==> config.mk <==
export PLATFORM = ihp-sg13g2
export DESIGN_NAME = tagv_array
export DESIGN_NICKNAME = d
export VERILOG_FILES = /design/src/rtl/tagv_array.sv
export SDC_FILE = /design/constraint.sdc
export NUM_CORES = 2
export LEC_CHECK = 0
export BUFFER_PORTS_ARGS = -buffer_cell sg13g2_buf_2
export CORE_MARGIN = 20
export CORE_UTILIZATION = 45
export DETAILED_ROUTE_END_ITERATION = 10
export SYNTH_ARGS = -nofsm -noshare
export SYNTH_HDL_FRONTEND = slang
export SYNTH_SLANG_ARGS = --single-unit
==> constraint.sdc <==
create_clock -name clk -period 1.8 [get_ports clk]
set_clock_uncertainty 0.2 [all_clocks]
set_input_delay 0.36 -clock clk [delete_from_list [all_inputs] [get_ports clk]]
set_output_delay 0.36 -clock clk [all_outputs]
set_load 0.03 [all_outputs]
==> src/rtl/tagv_array.sv <==
// Multi-way tag/valid store: synchronous write-first read port with per-way tag compare,
// and a sweep FSM that clears every valid bit after reset and on invalidate-all.
module tagv_array #(
  parameter int TAG_WIDTH = 20,
  parameter int DEPTH     = 64,
  parameter int WAYS      = 2
) (
  input  logic                           clk,
  input  logic                           rst,
  input  logic                           inv_all,
  output logic                           ready,
  input  logic                           rd_en,
  input  logic [$clog2(DEPTH)-1:0]       raddr,
  input  logic [TAG_WIDTH-1:0]           rtag,
  output logic [WAYS*(TAG_WIDTH+1)-1:0]  rdata,
  output logic [WAYS-1:0]                hit,
  input  logic                           we,
  input  logic [$clog2(DEPTH)-1:0]       waddr,
  input  logic [WAYS-1:0]                wway,
  input  logic [TAG_WIDTH-1:0]           wtag,
  input  logic                           wvalid
);

  localparam int ADDR_WIDTH = $clog2(DEPTH);
  localparam int EW         = TAG_WIDTH + 1;

  typedef enum logic {ST_CLEAR, ST_READY} state_e;

  state_e                  state_q, state_d;
  logic [ADDR_WIDTH-1:0]   cnt_q, cnt_d;
  logic [WAYS*EW-1:0]      rdata_q, rdata_d;
  logic [TAG_WIDTH-1:0]    rtag_q, rtag_d;

  logic [EW-1:0]           mem [WAYS][DEPTH];
  logic [WAYS-1:0]         mem_we;
  logic [ADDR_WIDTH-1:0]   mem_addr;
  logic [EW-1:0]           mem_wdata;

  always_comb begin
    state_d   = state_q;
    cnt_d     = cnt_q;
    rdata_d   = rdata_q;
    rtag_d    = rtag_q;
    mem_we    = '0;
    mem_addr  = waddr;
    mem_wdata = {wvalid, wtag};
    case (state_q)
      ST_CLEAR: begin
        // Sweep owns the write port; user reads and writes are dropped.
        mem_we    = rst ? '0 : '1;
        mem_addr  = cnt_q;
        mem_wdata = '0;
        if (inv_all) begin
          cnt_d = '0;
        end else begin
          cnt_d = cnt_q + ADDR_WIDTH'(1);
          if (cnt_q == ADDR_WIDTH'(DEPTH - 1)) state_d = ST_READY;
        end
      end
      default: begin
        mem_we = (we && !rst) ? wway : '0;
        if (rd_en) begin
          rtag_d = rtag;
          for (int w = 0; w < WAYS; w++) begin
            if (we && wway[w] && (raddr == waddr))
              rdata_d[w*EW +: EW] = {wvalid, wtag};
            else
              rdata_d[w*EW +: EW] = mem[w][raddr];
          end
        end
        if (inv_all) begin
          state_d = ST_CLEAR;
          cnt_d   = '0;
        end
      end
    endcase
  end

  always_ff @(posedge clk) begin
    if (rst) begin
      state_q <= ST_CLEAR;
      cnt_q   <= '0;
      rdata_q <= '0;
      rtag_q  <= '0;
    end else begin
      state_q <= state_d;
      cnt_q   <= cnt_d;
      rdata_q <= rdata_d;
      rtag_q  <= rtag_d;
    end
  end

  // Array storage has no reset; the sweep provides the known contents.
  always_ff @(posedge clk) begin
    for (int w = 0; w < WAYS; w++) begin
      if (mem_we[w]) mem[w][mem_addr] <= mem_wdata;
    end
  end

  assign ready = (state_q == ST_READY);
  assign rdata = rdata_q;

  always_comb begin
    hit = '0;
    for (int w = 0; w < WAYS; w++) begin
      hit[w] = ready && rdata_q[w*EW + TAG_WIDTH] && (rdata_q[w*EW +: TAG_WIDTH] == rtag_q);
    end
  end

endmodule

# [Word-level counts from Yosys, hierarchy flattened]
# Memories as Yosys holds them, arrays and structs flattened.
# Index checks and enable logic that the tools add are counted.
[totals] register_bits=69 mem_bits_rw=2688 input_bits=60 output_inout_bits=45 mem_count=1
[memory_table] memory="mem" depth=2 width=1344 rd=2 rd_clocked_by_memory_dff=0 wr=2 line="34" source="logic [EW-1:0] mem [WAYS][DEPTH];"
[classes] n_addsub=1 magnitude_cmp=3 n_eq_ne=5 mux=26 bitwise_logic=2 reduce_logical=12
[ops] op="2-to-1 mux 1344 bit" count=2
[ops] op="binary-select mux 21 bit (select 6 bit)" count=2
[ops] op="2-to-1 mux 21 bit" count=8
[ops] op="demux 21 bit (select 6 bit)" count=1
[ops] op="== test 20 bit" count=2
[ops] op="2-to-1 mux 6 bit" count=4
[ops] op=">= comparator 7 bit (second input constant)" count=2
[ops] op="NOT 6 -> 7 bit" count=2
[ops] op="logical AND 1 bit" count=10
[ops] op="< comparator 7 x 1 -> 1 bit (second input constant)" count=1
[ops] op="adder 6 x 1 -> 6 bit (second input constant)" count=1
[ops] op="== test 6 bit" count=1
[ops] op="== test 6 bit (second input constant)" count=1
[ops] op="2-to-1 mux 1 bit" count=6
[ops] op="2-to-1 mux 2 bit" count=3
[ops] op="!= test 2 bit (second input constant)" count=1
[ops] op="AND reduction 2 bit" count=1
[ops] op="zero test 1 bit" count=1

# [Depth between registers and ports, before layout]
[depth] word_depth=7 ltp_mapped=12 mapped_depth_nobuf=6

# [Least setup slack after synthesis]
# No wires, ideal clock.
[synth_path] path_kind="register to output" startpoint="register state_q (netlist: ready)" endpoint="output hit[0]" arrival_time_ns=1.250 required_time_ns=1.240 path_slack_ns=-0.010 path_stages_with_launch=7 n_path_buf=4 path_cell_list="dfrbpq_1 -> buf_16 -> buf_8 -> buf_8 -> buf_4 -> nand4_1 -> nor4_1"
[synth_via] elab_chain_len=2
[synth_lines] element="start: declaration" line="29" source="state_e state_q, state_d;"
[synth_lines] element="start signal: assignment" line="86" source="state_q <= state_d;"
[synth_lines] element="logical AND 1 bit (2 in series)" line="106" source="hit[w] = ready && rdata_q[w*EW + TAG_WIDTH] && (rdata_q[w*EW +: TAG_WIDTH] == rtag_q);"
[synth_lines] element="end: declaration" line="16" source="output logic [WAYS-1:0] hit,"
# No other way between the ends.

# [Worst setup path after layout]
[layout_path] startpoint="register rdata_q[23] (netlist: rdata[23])" endpoint="output hit[1]"
[layout_via] elab_chain_len=2
[layout_lines] element="start: declaration" line="31" source="logic [WAYS*EW-1:0] rdata_q, rdata_d;"
[layout_lines] element="start signal: assignment" line="88" source="rdata_q <= rdata_d;"
[layout_lines] element="== test 20 bit" line="106"
[layout_lines] element="logical AND 1 bit" line="106"
# No other way between the ends.

==> flow_metrics.env <==
export IMPL_globalplace_congestion=0.584
export IMPL_drt_first_pass_iters=5
export IMPL_areal_power_density_over_the_cells_nw_per_um2=466
export IMPL_net_switching_power_figure_uw=21700
export IMPL_critical_path_startpoint_type="flop"
export IMPL_internal_power_uw=123000
export IMPL_max_clock_freq_ghz=0.459
export IMPL_hp_class="flop to flop"
export IMPL_vdd_drop_max_mv=21.5
export IMPL_r2r_start="ready"
export IMPL_rsz_0062_raised_after_global_routing="true"
export IMPL_grt_max_degree=9
export IMPL_synth_sequential_area_ratio_pct=56.4
export IMPL_post_dp_cell_area_um2=281000
export IMPL_max_cap_violations=0
export IMPL_layout_area_overhead_vs_synth_pct=29.6
export IMPL_critPathArrivalTime_ns=1.62
export IMPL_place_detailed_instances=14638
export IMPL_floorplan_die_height_um=769
export IMPL_relSlewSlack_pct=79.0
export IMPL_violated_checks="max-fanout violations, negative setup slack"
export IMPL_cts_htree_levels=6
export IMPL_die_area_um2=592000
export IMPL_cp_slowest_cell="dfrbpq_1"
export IMPL_grt_remaining_overflow=0
export IMPL_setup_viol=2566
export IMPL_power_leakage_uw=16.4
export IMPL_top_level_ports=105
export IMPL_power_frac_seq_pct=57.5
export IMPL_slew_at_the_pin_with_the_worst_max_slew_slack_ns=0.526
export IMPL_crit_path_cells="xor2_1 -> nor4_2 -> nand4_1 -> nor4_2 -> buf_8 -> buf_8"
export IMPL_worstHoldStart="mem[0][298]"
export IMPL_cts_buffers=418
export IMPL_num_fill_cells=25123
export IMPL_finalMaxSlewViolations=0
export IMPL_clock_power_share_pct=38.9
export IMPL_wire_length_of_the_first_global_routing_pass_um=865000
export IMPL_fp_row_count=192
export IMPL_antenna_violations_before_repair=9
export IMPL_status="finished with violations"
export IMPL_crit_start="rdata[23]"
export IMPL_cp_data_required_time_ns=1.24
export IMPL_hold_viol_final=0
export IMPL_critical_path_endpoint_type="output pin"
export IMPL_via_per_inst=6.32
export IMPL_globalRouteTotalUtil_pct=13.0
export IMPL_vias_in_the_first_global_route=96872
export IMPL_synth_most_common_cell="dfrbpq_1"
export IMPL_floorplan_initialDensity_pct=45.2
export IMPL_tap_cell_count=0
export IMPL_crit_type="flop to output pin"
export IMPL_postSynthRegisterBits=2757
export IMPL_synth_largest_area_cell="dfrbpq_1"
export IMPL_setup_reg_to_reg_worst_slack_ns=-0.23
export IMPL_worst_skew_pair_late_latency_ns=0.46
export IMPL_drt_antenna_violating_nets=0
export IMPL_routedWlPerCell_um=40.9
export IMPL_cts_sinks=2757
export IMPL_switching_share_pct=15.0
export IMPL_critPathMaxFanout=2
export IMPL_synth_distinct_cells=41
export IMPL_final_nets=15277
export IMPL_crit_path_max_incr_delay_ns=0.27
export IMPL_cell_area_after_synthesis_um2=239000
export IMPL_synth_largest_type_area_fraction_pct=56.4
export IMPL_die_w_um=769
export IMPL_post_dp_hpwl_um=493000
export IMPL_ys_warnings_count=1
export IMPL_portBuffers=104
export IMPL_synth_area_leaders="dfrbpq_1 56%, mux4_1 12%, o21ai_1 7.6%, mux2_1 6.6%, nand2_1 6.3%"
export IMPL_detail_route_iter0_violations=6906
export IMPL_synthesis_instances=10449
export IMPL_drt_total_wl_um=624000
export IMPL_finalPower_uw=144000
export IMPL_fanout_violations=1
export IMPL_clk_pin_slew_ns=0.03
export IMPL_max_clock_path_buffers=4
export IMPL_combinational_group_share_of_total_power_pct=3.6
export IMPL_postSynthAreaPerCell_um2=22.9
export IMPL_detailroute_via_count=96471
export IMPL_post_route_cells_drive_above_1_share_pct=18.0
export IMPL_drc=0
export IMPL_synth_top_flop_cell="dfrbpq_1"
export IMPL_tritoncts="done"
export IMPL_final_cells=15266
export IMPL_post_route_cell_area_um2=310000
export IMPL_core_area_um2=529000
export IMPL_period_share_pct=121
export IMPL_fin_crit_ns=2.18
export IMPL_netlist_top_cells_count="2757 x dfrbpq_1, 2067 x nand2_1, 2016 x o21ai_1"
export IMPL_final_util_pct=58.6
export IMPL_setup_ws_ns=-0.379
export IMPL_cts_root_buffer="buf_16"
## registers in the layout (all words and copies together), names as in the netlist
name / cells
cnt_q: 6
mem: 2688
rdata: 42
ready: 1
rtag_q: 20
## worst paths after layout
path	cells past startpoint	to
max	6	hit[1]
max reg2reg	12	mem[0][2317]
min reg2reg	2	mem[0][298]
min	2	mem[0][298]
## critical path: cells and delay by family (launching register included)
family / cells / cell delay, ns
AND/OR/NAND/NOR: 3 / 0.53
XOR/XNOR: 1 / 0.13
flip-flops: 1 / 0.27
buffers and inverters: 2 / 0.22
## through the flow
step                setup slack (ns)  hold WS, ns  TNS (ns)
floorplan                     0.0192       0.0619         0
global placement              -0.832       0.0701   -402.79
detailed placement            -0.818       0.0750   -451.20
CTS                           -0.542       0.0366   -222.92
global route                  -0.555       0.0584   -535.21
finish                        -0.379       0.0798   -240.47
## layer usage
metal	share of wire (%)	up-vias	track usage [%]	wire length [um]
Metal1	-	46767	-	-
Metal2	49	46158	30.0	304000
Metal5	0.54	-	0.152	3350
Metal4	6.6	135	1.58	41400
Metal3	44	3411	21.2	275000
## area by class of cell
| cell class | instances | area, um2 | area share, % |
|---|---|---|---|
| sequential | 2757 | 135000 | 43.6 |
| multi-input combinational | 6441 | 85800 | 27.7 |
| timing repair buffer | 2830 | 48300 | 15.6 |
| clock buffer | 458 | 20800 | 6.69 |
| tie | 2757 | 20000 | 6.45 |
| inverter | 12 | 74.4 | 0.0240 |
| antenna | 11 | 59.9 | 0.0193 |
## logic make-up (layout without fill, tap and decap cells)
logic type	after synthesis	count (layout)	share of synthesized area (%)
flops	2757	2757	56.4
compound gates	2248	2248	8.71
xor+xnor	51	51	0.309
simple gates	2525	2525	8.09
buf+inv	1250	3300	7.94
mux	1617	1617	18.5
other cells	1	2768	0.00303
## cells in the final DEF, fill, tap and decap left out, types with 45 or more instances in the layout
| cell type | count |
|---|---|
| tiehi | 2757 |
| dfrbpq_1 | 2742 |
| o21ai_1 | 2016 |
| nand2_1 | 1937 |
| mux2_1 | 867 |
| buf_8 | 785 |
| buf_1 | 761 |
| mux4_1 | 748 |
| buf_16 | 722 |
| buf_4 | 491 |
| buf_2 | 487 |
| nand2_2 | 176 |
| a22oi_1 | 93 |
| a21oi_1 | 79 |
| and2_1 | 77 |
| nor2_1 | 77 |
| nand3_1 | 62 |
| nand2b_1 | 45 |
## power by group through the flow
stage	Combinational [uW]	Clock (uW)	Sequential (uW)
detailed placement	4870	0	83800
global placement	4860	0	83800
floorplan	3420	0	83800
finish	5150	56200	83100
global route	5380	58100	83100
CTS	4950	55900	83100
## what timing repair did
item                                     CTS  global route
gates resized for setup                  217           465
hold buffers                              42             0
setup buffers                             52            77
pin swaps                                 42           117
endpoints found under the setup margin  2335          2746
endpoints found under the hold margin     64             0
Note: power is estimated with default switching activity, not from simulation.
